File: src/rtl/pipe_cu_if.sv
// Control-unit bus for pipe_cu: ID instruction and EX flags in, pipeline control and stage strobes out.
interface pipe_cu_if #(parameter int RF_AW = 5);
  logic [31:0]      id_ir;
  logic             id_valid;
  logic             cf, zf, vf, sf;
  logic             stall, flush;
  logic [1:0]       pc_sel;
  logic [3:0]       ex_alufn;
  logic             ex_alusrc;
  logic [1:0]       ex_regwritesrc;
  logic [1:0]       fwd_a, fwd_b;
  logic             mem_read, mem_write;
  logic [1:0]       mem_sizesel;
  logic             mem_unsigned;
  logic             wb_regwrite, wb_memtoreg;
  logic [RF_AW-1:0] wb_rd;

  modport master (
    output id_ir, id_valid, cf, zf, vf, sf,
    input  stall, flush, pc_sel, ex_alufn, ex_alusrc, ex_regwritesrc, fwd_a, fwd_b,
           mem_read, mem_write, mem_sizesel, mem_unsigned, wb_regwrite, wb_memtoreg, wb_rd
  );
  modport slave (
    input  id_ir, id_valid, cf, zf, vf, sf,
    output stall, flush, pc_sel, ex_alufn, ex_alusrc, ex_regwritesrc, fwd_a, fwd_b,
           mem_read, mem_write, mem_sizesel, mem_unsigned, wb_regwrite, wb_memtoreg, wb_rd
  );
endinterface

File: src/rtl/pipe_cu.sv
// Pipelined RV32I control unit: decode, ID/EX-EX/MEM-MEM/WB control bundles, branch resolve, hazards.
// Optional feature macro: FORWARDING_EN (operand forwarding; without it, stall on any RAW in EX/MEM).
module pipe_cu #(
  parameter int RF_AW            = 5,
  parameter int LOAD_USE_BUBBLES = 1
) (
  input logic     clk,
  input logic     rst,
  pipe_cu_if.slave bus
);
  localparam logic [3:0] ALU_ADD = 4'b0000, ALU_SUB = 4'b0001, ALU_PASS = 4'b0011,
                         ALU_OR  = 4'b0100, ALU_AND = 4'b0101, ALU_XOR  = 4'b0111,
                         ALU_SRL = 4'b1000, ALU_SLL = 4'b1001, ALU_SRA  = 4'b1010,
                         ALU_SLT = 4'b1101, ALU_SLTU = 4'b1111;

  if (LOAD_USE_BUBBLES != 1 && LOAD_USE_BUBBLES != 2) begin : g_bad_lub
    $error("LOAD_USE_BUBBLES must be 1 or 2");
  end

  typedef struct packed {
    logic             valid;
    logic [RF_AW-1:0] rd, rs1, rs2;
    logic [2:0]       funct3;
    logic             is_branch, is_jal, is_jalr, is_load;
    logic [3:0]       alufn;
    logic             alusrc;
    logic [1:0]       rws;
    logic             memread, memwrite;
    logic [1:0]       sizesel;
    logic             uns;
    logic             regwrite, memtoreg;
  } ctl_t;

  ctl_t idex_q, exmem_q, memwb_q;
  ctl_t dec, bub, idex_d;
  logic use1, use2, taken, redir_br, redir_jr, raw;

  function automatic logic [3:0] alu_of(input logic [2:0] f3, input logic alt);
    case (f3)
      3'b000:  return alt ? ALU_SUB : ALU_ADD;
      3'b001:  return ALU_SLL;
      3'b010:  return ALU_SLT;
      3'b011:  return ALU_SLTU;
      3'b100:  return ALU_XOR;
      3'b101:  return alt ? ALU_SRA : ALU_SRL;
      3'b110:  return ALU_OR;
      default: return ALU_AND;
    endcase
  endfunction

  // rs fields of unused operands are zeroed so they never match a writer.
  function automatic logic hit(input ctl_t b, input ctl_t d);
    return b.valid && b.regwrite && d.valid && (d.rs1 == b.rd || d.rs2 == b.rd);
  endfunction

  always_comb begin
    logic [2:0] f3;
    f3   = bus.id_ir[14:12];
    bub  = '0;
    bub.alufn = ALU_PASS;
    dec  = bub;
    use1 = 1'b0;
    use2 = 1'b0;
    if (bus.id_valid) begin
      case (bus.id_ir[6:0])
        7'b0110011: begin dec.valid = 1'b1; use1 = 1'b1; use2 = 1'b1; dec.regwrite = 1'b1;
                          dec.rws = 2'b10; dec.alufn = alu_of(f3, bus.id_ir[30]); end
        7'b0010011: begin dec.valid = 1'b1; use1 = 1'b1; dec.alusrc = 1'b1; dec.regwrite = 1'b1;
                          dec.rws = 2'b10; dec.alufn = alu_of(f3, f3 == 3'b101 && bus.id_ir[30]); end
        7'b0000011: begin dec.valid = 1'b1; use1 = 1'b1; dec.alusrc = 1'b1; dec.alufn = ALU_ADD;
                          dec.memread = 1'b1; dec.memtoreg = 1'b1; dec.regwrite = 1'b1;
                          dec.rws = 2'b10; dec.is_load = 1'b1; dec.uns = f3[2]; end
        7'b0100011: begin dec.valid = 1'b1; use1 = 1'b1; use2 = 1'b1; dec.alusrc = 1'b1;
                          dec.alufn = ALU_ADD; dec.memwrite = 1'b1; end
        7'b1100011: begin dec.valid = 1'b1; use1 = 1'b1; use2 = 1'b1; dec.alufn = ALU_SUB;
                          dec.is_branch = 1'b1; end
        7'b1101111: begin dec.valid = 1'b1; dec.regwrite = 1'b1; dec.rws = 2'b01; dec.is_jal = 1'b1; end
        7'b1100111: begin dec.valid = 1'b1; use1 = 1'b1; dec.alusrc = 1'b1; dec.alufn = ALU_ADD;
                          dec.regwrite = 1'b1; dec.rws = 2'b01; dec.is_jalr = 1'b1; end
        7'b0110111: begin dec.valid = 1'b1; dec.alusrc = 1'b1; dec.regwrite = 1'b1; dec.rws = 2'b10; end
        7'b0010111: begin dec.valid = 1'b1; dec.alusrc = 1'b1; dec.regwrite = 1'b1; dec.rws = 2'b00; end
        default: ;
      endcase
    end
    if (dec.valid) begin
      dec.rd      = bus.id_ir[7 +: RF_AW];
      dec.rs1     = use1 ? bus.id_ir[15 +: RF_AW] : '0;
      dec.rs2     = use2 ? bus.id_ir[20 +: RF_AW] : '0;
      dec.funct3  = f3;
      dec.sizesel = (dec.memread || dec.memwrite) ?
                    ((f3[1:0] == 2'b00) ? 2'b01 : (f3[1:0] == 2'b01) ? 2'b10 : 2'b00) : 2'b00;
      if (dec.rd == '0) dec.regwrite = 1'b0;
    end
  end

  always_comb begin
    case (idex_q.funct3)
      3'b000:  taken = bus.zf;
      3'b001:  taken = !bus.zf;
      3'b100:  taken = bus.sf != bus.vf;
      3'b101:  taken = bus.sf == bus.vf;
      3'b110:  taken = !bus.cf;
      3'b111:  taken = bus.cf;
      default: taken = 1'b0;
    endcase
    redir_br = idex_q.valid && (idex_q.is_jal || (idex_q.is_branch && taken));
    redir_jr = idex_q.valid && idex_q.is_jalr;
  end

`ifdef FORWARDING_EN
  function automatic logic [1:0] fwd(input logic [RF_AW-1:0] rs);
    if (exmem_q.regwrite && !exmem_q.is_load && exmem_q.rd == rs) return 2'b10;
    if (memwb_q.regwrite && memwb_q.rd == rs)                      return 2'b01;
    return 2'b00;
  endfunction

  assign raw = (hit(idex_q, dec) && idex_q.is_load) ||
               (LOAD_USE_BUBBLES == 2 && hit(exmem_q, dec) && exmem_q.is_load);
  assign bus.fwd_a = fwd(idex_q.rs1);
  assign bus.fwd_b = fwd(idex_q.rs2);
`else
  // Write-first register file: a writer already in WB is never a hazard.
  assign raw = hit(idex_q, dec) || hit(exmem_q, dec);
  assign bus.fwd_a = 2'b00;
  assign bus.fwd_b = 2'b00;
`endif

  assign bus.flush  = redir_br || redir_jr;
  assign bus.stall  = raw && !bus.flush;
  assign bus.pc_sel = redir_jr ? 2'b10 : redir_br ? 2'b01 : 2'b00;
  assign idex_d     = (bus.flush || raw) ? bub : dec;

  always_ff @(posedge clk) begin
    if (rst) begin
      idex_q  <= '0;
      exmem_q <= '0;
      memwb_q <= '0;
    end else begin
      idex_q  <= idex_d;
      exmem_q <= idex_q;
      memwb_q <= exmem_q;
    end
  end

  assign bus.ex_alufn       = idex_q.alufn;
  assign bus.ex_alusrc      = idex_q.alusrc;
  assign bus.ex_regwritesrc = idex_q.rws;
  assign bus.mem_read       = exmem_q.memread;
  assign bus.mem_write      = exmem_q.memwrite;
  assign bus.mem_sizesel    = exmem_q.sizesel;
  assign bus.mem_unsigned   = exmem_q.uns;
  assign bus.wb_regwrite    = memwb_q.regwrite;
  assign bus.wb_memtoreg    = memwb_q.memtoreg;
  assign bus.wb_rd          = memwb_q.rd;

  logic unused_bits;
  assign unused_bits = ^{bus.id_ir, exmem_q, memwb_q, idex_q};
endmodule

File: src/flat_wrapper.sv
// flat-port wrapper written by rule: the top's interface ports become plain ports
module pipe_cu_flat 
#(
  parameter int RF_AW            = 5,
  parameter int LOAD_USE_BUBBLES = 1
)
  (clk, rst, bus_id_ir, bus_id_valid, bus_cf, bus_zf, bus_vf, bus_sf, bus_stall, bus_flush, bus_pc_sel, bus_ex_alufn, bus_ex_alusrc, bus_ex_regwritesrc, bus_fwd_a, bus_fwd_b, bus_mem_read, bus_mem_write, bus_mem_sizesel, bus_mem_unsigned, bus_wb_regwrite, bus_wb_memtoreg, bus_wb_rd);
  pipe_cu_if #(.RF_AW(RF_AW)) bus_i ();
  input logic clk;
  input logic rst;
  input wire logic [$bits(bus_i.id_ir)-1:0] bus_id_ir;
  input wire logic [$bits(bus_i.id_valid)-1:0] bus_id_valid;
  input wire logic [$bits(bus_i.cf)-1:0] bus_cf;
  input wire logic [$bits(bus_i.zf)-1:0] bus_zf;
  input wire logic [$bits(bus_i.vf)-1:0] bus_vf;
  input wire logic [$bits(bus_i.sf)-1:0] bus_sf;
  output wire logic [$bits(bus_i.stall)-1:0] bus_stall;
  output wire logic [$bits(bus_i.flush)-1:0] bus_flush;
  output wire logic [$bits(bus_i.pc_sel)-1:0] bus_pc_sel;
  output wire logic [$bits(bus_i.ex_alufn)-1:0] bus_ex_alufn;
  output wire logic [$bits(bus_i.ex_alusrc)-1:0] bus_ex_alusrc;
  output wire logic [$bits(bus_i.ex_regwritesrc)-1:0] bus_ex_regwritesrc;
  output wire logic [$bits(bus_i.fwd_a)-1:0] bus_fwd_a;
  output wire logic [$bits(bus_i.fwd_b)-1:0] bus_fwd_b;
  output wire logic [$bits(bus_i.mem_read)-1:0] bus_mem_read;
  output wire logic [$bits(bus_i.mem_write)-1:0] bus_mem_write;
  output wire logic [$bits(bus_i.mem_sizesel)-1:0] bus_mem_sizesel;
  output wire logic [$bits(bus_i.mem_unsigned)-1:0] bus_mem_unsigned;
  output wire logic [$bits(bus_i.wb_regwrite)-1:0] bus_wb_regwrite;
  output wire logic [$bits(bus_i.wb_memtoreg)-1:0] bus_wb_memtoreg;
  output wire logic [$bits(bus_i.wb_rd)-1:0] bus_wb_rd;
  assign bus_i.id_ir = bus_id_ir;
  assign bus_i.id_valid = bus_id_valid;
  assign bus_i.cf = bus_cf;
  assign bus_i.zf = bus_zf;
  assign bus_i.vf = bus_vf;
  assign bus_i.sf = bus_sf;
  assign bus_stall = bus_i.stall;
  assign bus_flush = bus_i.flush;
  assign bus_pc_sel = bus_i.pc_sel;
  assign bus_ex_alufn = bus_i.ex_alufn;
  assign bus_ex_alusrc = bus_i.ex_alusrc;
  assign bus_ex_regwritesrc = bus_i.ex_regwritesrc;
  assign bus_fwd_a = bus_i.fwd_a;
  assign bus_fwd_b = bus_i.fwd_b;
  assign bus_mem_read = bus_i.mem_read;
  assign bus_mem_write = bus_i.mem_write;
  assign bus_mem_sizesel = bus_i.mem_sizesel;
  assign bus_mem_unsigned = bus_i.mem_unsigned;
  assign bus_wb_regwrite = bus_i.wb_regwrite;
  assign bus_wb_memtoreg = bus_i.wb_memtoreg;
  assign bus_wb_rd = bus_i.wb_rd;
  pipe_cu #(.RF_AW(RF_AW), .LOAD_USE_BUBBLES(LOAD_USE_BUBBLES)) u_core (.clk(clk), .rst(rst), .bus(bus_i));
endmodule
File: config.mk
export PLATFORM = asap7
export DESIGN_NAME = pipe_cu_flat
export DESIGN_NICKNAME = d
export VERILOG_FILES = /design/src/rtl/pipe_cu_if.sv /design/src/rtl/pipe_cu.sv /design/src/flat_wrapper.sv
export SDC_FILE = /design/constraint.sdc
export NUM_CORES = 1
export LEC_CHECK = 0
export BUFFER_PORTS_ARGS = -buffer_cell BUFx2_ASAP7_75t_R
export CORE_MARGIN = 2
export CORE_UTILIZATION = 59
export CORNER = BC
export CTS_CLUSTER_SIZE = 8
export DETAILED_ROUTE_END_ITERATION = 12
export HOLD_SLACK_MARGIN = 8.0
export PLACE_DENSITY = 0.9
export SLEW_MARGIN = 30
export SYNTH_ARGS = -nofsm -noshare
export SYNTH_HDL_FRONTEND = slang
export SYNTH_SLANG_ARGS = --single-unit
export TNS_END_PERCENT = 50
File: constraint.sdc
# times in ps, capacitances in fF
create_clock -name clk -period 565 [get_ports clk]
set_input_delay 113 -clock clk [delete_from_list [all_inputs] [get_ports clk]]
set_output_delay 113 -clock clk [all_outputs]
set_load 10 [all_outputs]
# ---- Yosys cells after proc, flatten, opt, wreduce, memory -nomap -nowiden
# Cells that the tools add are included.
dict set report op_classes {
  eq_ne 27
  mux 37
  bitwise_logic 4
  n_reduce_logical 39
}
# op n
set op_table {}
lappend op_table {{$pmux 4 s7} 2}
lappend op_table {{$eq 3x3->1 const B} 7}
lappend op_table {{$eq 7x6->1 const B} 3}
lappend op_table {{$eq 7x7->1 const B} 3}
lappend op_table {{$eq 5x5->1} 4}
lappend op_table {{$mux 1} 19}
lappend op_table {{$pmux 4 s4} 1}
lappend op_table {{$eq 7x5->1 const B} 2}
lappend op_table {{$mux 2} 7}
lappend op_table {{$mux 13} 1}
lappend op_table {{$mux 12} 1}
lappend op_table {{$reduce_or 3->1} 4}
lappend op_table {{$reduce_or 4->1} 3}
lappend op_table {{$reduce_or 6->1} 2}
lappend op_table {{$logic_and 1x1->1} 11}
lappend op_table {{$mux 5} 2}
lappend op_table {{$reduce_or 9->1} 1}
lappend op_table {{$eq 7x2->1 const B} 1}
lappend op_table {{$logic_or 1x1->1} 7}
lappend op_table {{$mux 7} 1}
lappend op_table {{$reduce_or 7->1} 1}
lappend op_table {{$eq 3x1->1 const B} 2}
lappend op_table {{$eq 3x2->1 const B} 2}
lappend op_table {{$logic_not 3->1} 2}
lappend op_table {{other kinds (12)} 18}
dict set report totals {
  register_bits 46
  input_bits 39
  word_cells 135
}

# ---- Longest topological paths before layout
dict set report logic_depth {
  depth_word 12
  ltp_mapped 10
  depth_no_buf 7
}

# ---- Least setup slack after synthesis
# Ideal clock, no wire load.
dict set report synth_timing {
  kind {in2out}
  startpoint {input port bus_id_ir[1]}
  endpoint {output port bus_stall}
  arrival_time_ps 298.2
  slack_ps 153.8
  path_stages 7
  path_buffers 0
  path_cell_list {AND2x4 -> AND3x1 -> AND3x1 -> XNOR2x2 -> OR5x1 -> AND3x1 -> NOR2x1}
}
dict set report synth_via {
  elab_chain_cells 11
  elab_cells_between_ends 33
}
# item line
set synth_lines {}
lappend synth_lines {{from (decl)} flat_wrapper.sv:11} ;# input wire logic [$bits(bus_i.id_ir)-1:0] bus_id_ir;
lappend synth_lines {{$eq 7x6->1 (tied with other cells)} pipe_cu.sv:65} ;# case (bus.id_ir[6:0])
lappend synth_lines {{$reduce_or 6->1 (no source line) or $reduce_or 3->1 (tied branches)} -}
lappend synth_lines {{$mux 1} pipe_cu.sv:65}
lappend synth_lines {{$mux 1} pipe_cu.sv:64} ;# if (bus.id_valid) begin
lappend synth_lines {{$mux 5 (on tied branches)} {pipe_cu.sv:87, pipe_cu.sv:88}}
lappend synth_lines {{$mux 13} pipe_cu.sv:85} ;# if (dec.valid) begin
lappend synth_lines {{$eq 5x5->1} pipe_cu.sv:53} ;# return b.valid && b.regwrite && d.valid && (d.rs1 == b.rd || d.rs2 == b.rd);
lappend synth_lines {{$logic_or 1x1->1} pipe_cu.sv:53}
lappend synth_lines {{$logic_and 1x1->1} pipe_cu.sv:53}
lappend synth_lines {{$logic_or 1x1->1 *} pipe_cu.sv:123} ;# assign raw = hit(idex_q, dec) || hit(exmem_q, dec);
lappend synth_lines {{$logic_and 1x1->1 *} pipe_cu.sv:129} ;# assign bus.stall = raw && !bus.flush;
lappend synth_lines {{to (decl)} flat_wrapper.sv:17} ;# output wire logic [$bits(bus_i.stall)-1:0] bus_stall;
# Mark *: on every way between the ends. The rest lies on a longest branch, timed or not.

# ---- Final worst setup path
dict set report layout_timing {
  startpoint {input port bus_id_valid}
  endpoint {output port bus_stall}
}
dict set report layout_via {
  elab_chain_cells 8
  elab_cells_between_ends 18
}
# item line
set layout_lines {}
lappend layout_lines {{from (decl)} flat_wrapper.sv:12} ;# input wire logic [$bits(bus_i.id_valid)-1:0] bus_id_valid;
lappend layout_lines {{$mux 1} pipe_cu.sv:64}
lappend layout_lines {{$mux 5 (on tied branches)} {pipe_cu.sv:87, pipe_cu.sv:88}}
lappend layout_lines {{$mux 13} pipe_cu.sv:85}
lappend layout_lines {{$eq 5x5->1} pipe_cu.sv:53}
lappend layout_lines {{$logic_or 1x1->1} pipe_cu.sv:53}
lappend layout_lines {{$logic_and 1x1->1} pipe_cu.sv:53}
lappend layout_lines {{$logic_or 1x1->1 *} pipe_cu.sv:123}
lappend layout_lines {{$logic_and 1x1->1 *} pipe_cu.sv:129}
# Marks and branches as above.

==> flow_metrics.tcl <==
set metrics [dict create \
    outcome "finished, final reports clean" \
    grt_pass1_vias 2304 \
    arrival_ps 338 \
    finalCritPeriodShare 0.798 \
    die-area_um2 140 \
    ys_top_cells_by_area "DFFHQNx1 (37%), NOR2x1 (6.0%), INVx1 (5.4%)" \
    detailed_place_hpwl_um 545 \
    cts_resized 0 \
    synth_flop_cell "DFFHQNx1" \
    rsz0062_at_grt "false" \
    port_buffers 55 \
    ys.warnings.count 1 \
    max_stage_delay_ps 48 \
    min_period_ps 451 \
    power.density_nw_per_um2 5830 \
    nets 365 \
    hold_viol 0 \
    worst_slew_pin_slew_ps 97.4 \
    ant_nets 0 \
    synthArstFlopShare 0 \
    synth_top_area_cell "DFFHQNx1" \
    routed_wl_um 660 \
    rows 28 \
    die_y_um 11.8 \
    skew_ps 4.03 \
    clock_latency_ps 43 \
    synth_top_area_share 0.370 \
    cts_buffers 5 \
    start_kind "input pin" \
    yosysSeqAreaShare 0.370 \
    cts_setup_buffers 0 \
    synth_area_per_cell_um2 0.128 \
    fp.dieW_um 11.8 \
    hp-class "register to register" \
    slew_headroom 0.696 \
    total_power_uw 239 \
    reg2reg_slack_ps 303 \
    num_antenna_cells 0 \
    wl_per_cell_um 1.72 \
    cts_root_buf "BUFx2" \
    drv_cap 0 \
    worstPathRequired_ps 452 \
    max_freq_ghz 2.22 \
    synthDistinctLibCells 38 \
    drt-initial-drc-count 97 \
    critPathSlowestCell "AND4x1" \
    synth_seq_cells 46 \
    area_growth_pct 13.3 \
    synthCells 284 \
    vias 2421 \
    routabilityCongestion 0.537 \
    worst_path_most_repeated_cell "BUFx2" \
    initial_core_util 0.617 \
    drc_errors 0 \
    grt_use_total 0.0581 \
    crit_fanout 15 \
    netlist_area_um2 36.2 \
    cts_buffer_depth 2 \
    io_pins 66 \
    clock_sinks 46 \
    cp-end-kind "output pin" \
    drt-pass1-iter-count 4 \
    grt_start_max_net_pins 25 \
    tns_ps 0 \
    fill_cells 297 \
    core_um2 58.8 \
    cts_tree "built" \
    crit_type "input pin to output pin" \
    crit_chain "BUFx2, AND2x4, AND4x1, OAI21x1, AO21x1, OA33x2, AND3x1, NOR2x1, BUFx2" \
    path_clk_slew_ps 34 \
    htree_levels 2 \
    overflow 0 \
    setup_viol 0 \
    drive_gt1_frac 0.425 \
    vdd_ir_drop_max_mv 1.99 \
    maxSlewViolCount 0 \
    cts_hold_buffers 0 \
    grt_pass1_wl_mm 1.07 \
    vias_per_cell 6.32 \
    p_leak_uw 0.0255 \
]
path summary, 6_finish.rpt:
| kind | from | endpoint | depth (start not counted) |
|---|---|---|---|
| setup / recovery | bus_id_valid | bus_stall | 9 |
| hold / removal | u_core.exmem_q[0] | u_core.bus.wb_memtoreg | 1 |
| setup reg to reg | u_core.idex_q[32] | u_core.idex_q[15] | 7 |
| hold reg to reg | u_core.exmem_q[0] | u_core.bus.wb_memtoreg | 1 |
synth_stat cells, types with 3 or more instances:
cell	n
AND3x1	14
AND4x2	6
OR5x1	3
AOI21x1	5
XOR2x2	3
XNOR2x2	12
BUFx2	19
OR2x2	3
AND2x2	10
INVx1	45
AOI211x1	3
BUFx6f	4
NAND3x1	3
AND3x2	13
INVx2	3
NOR2x1	25
OAI21x1	4
NAND2x1	8
AO21x1	8
AND2x4	5
OR3x1	3
DFFHQNx1	46
OA33x2	3
OA211x2	4
AND5x1	7
OA21x2	6
AND4x1	5
area by class of cell:
type	count	area (um^2)	share of cell area
clock buffers	6	0.802	0.0195
clock inverters	2	0.219	0.00532
inverters	48	2.14	0.0522
multi-input cells	166	18.7	0.455
flip-flops and latches	46	13.4	0.327
well taps	56	1.63	0.0398
tie cells	4	0.175	0.00426
repair buffers	55	4.01	0.0976
cell usage in the layout, fill, tap and decap left out, drive strengths merged, types with 3 or more instances in the layout:
master   n
NAND3    3
XOR2     3
AO21     9
NOR2    27
AND4    11
AND3    27
AND2    15
AOI211   3
XNOR2   13
OAI21    4
TIELO    4
OR2      3
AOI21    5
OA21     6
BUF     61
OA33     3
OA211    4
NAND2    8
OR5      3
DFFHQN  46
OR3      3
INV     50
AND5     8
cells by family after synthesis:
| logic type | count (synthesis) | share of synthesized area |
|---|---|---|
| compound gates | 40 | 0.135 |
| xor+xnor | 16 | 0.0712 |
| buf+inv | 71 | 0.113 |
| flops | 46 | 0.370 |
| other cells | 1 | 0.00121 |
| simple gates | 110 | 0.309 |
through the flow:
step / setup slack [ps] / util / std cells / area (um^2) / hold slack (ps)
CTS: 116 / 0.699 / 383 / 41.1 / 34.7
detailed placement: 116 / 0.681 / 375 / 40.1 / 33.1
global placement: 119 / 0.681 / 375 / 40.1 / 32.9
finish: 114 / 0.699 / 383 / 41.1 / 34.1
floorplan: 154 / - / 287 / 36.4 / 32.6
global route: 106 / 0.699 / 383 / 41.1 / 35.4
report_power, final:
part,total [uW],internal [uW],switching (uW)
combinational,31.9,12.8,19.1
sequential,123,123,0.627
clock,84.0,39.3,44.7
layer usage:
metal / vias up / track usage / wire length [um]
M1: 1017 / - / -
M2: 1220 / 0.123 / 244
M3: 147 / 0.107 / 285
M4: 37 / 0.0254 / 80
M5: 0 / 0.0306 / 49
M6: 0 / 0 / 0
M7: - / 0 / 0
worst max-delay path, delay by kind of cell:
family / cells / cell delay (ps)
buf+inv: 2 / 54
simple gates: 4 / 101
compound gates: 3 / 63
sequential cells by signal (all words and copies together) (netlist names):
register,count
u_core.idex_q,19
u_core.exmem_q,8
u_core.bus.wb_rd,5
u_core.bus.ex_alufn,4
u_core.bus.ex_regwritesrc,2
u_core.bus.mem_sizesel,2
u_core.bus.ex_alusrc,1
u_core.bus.mem_read,1
u_core.bus.mem_unsigned,1
u_core.bus.mem_write,1
u_core.bus.wb_memtoreg,1
u_core.bus.wb_regwrite,1
No activity file was read; power rests on OpenSTA's default activity.
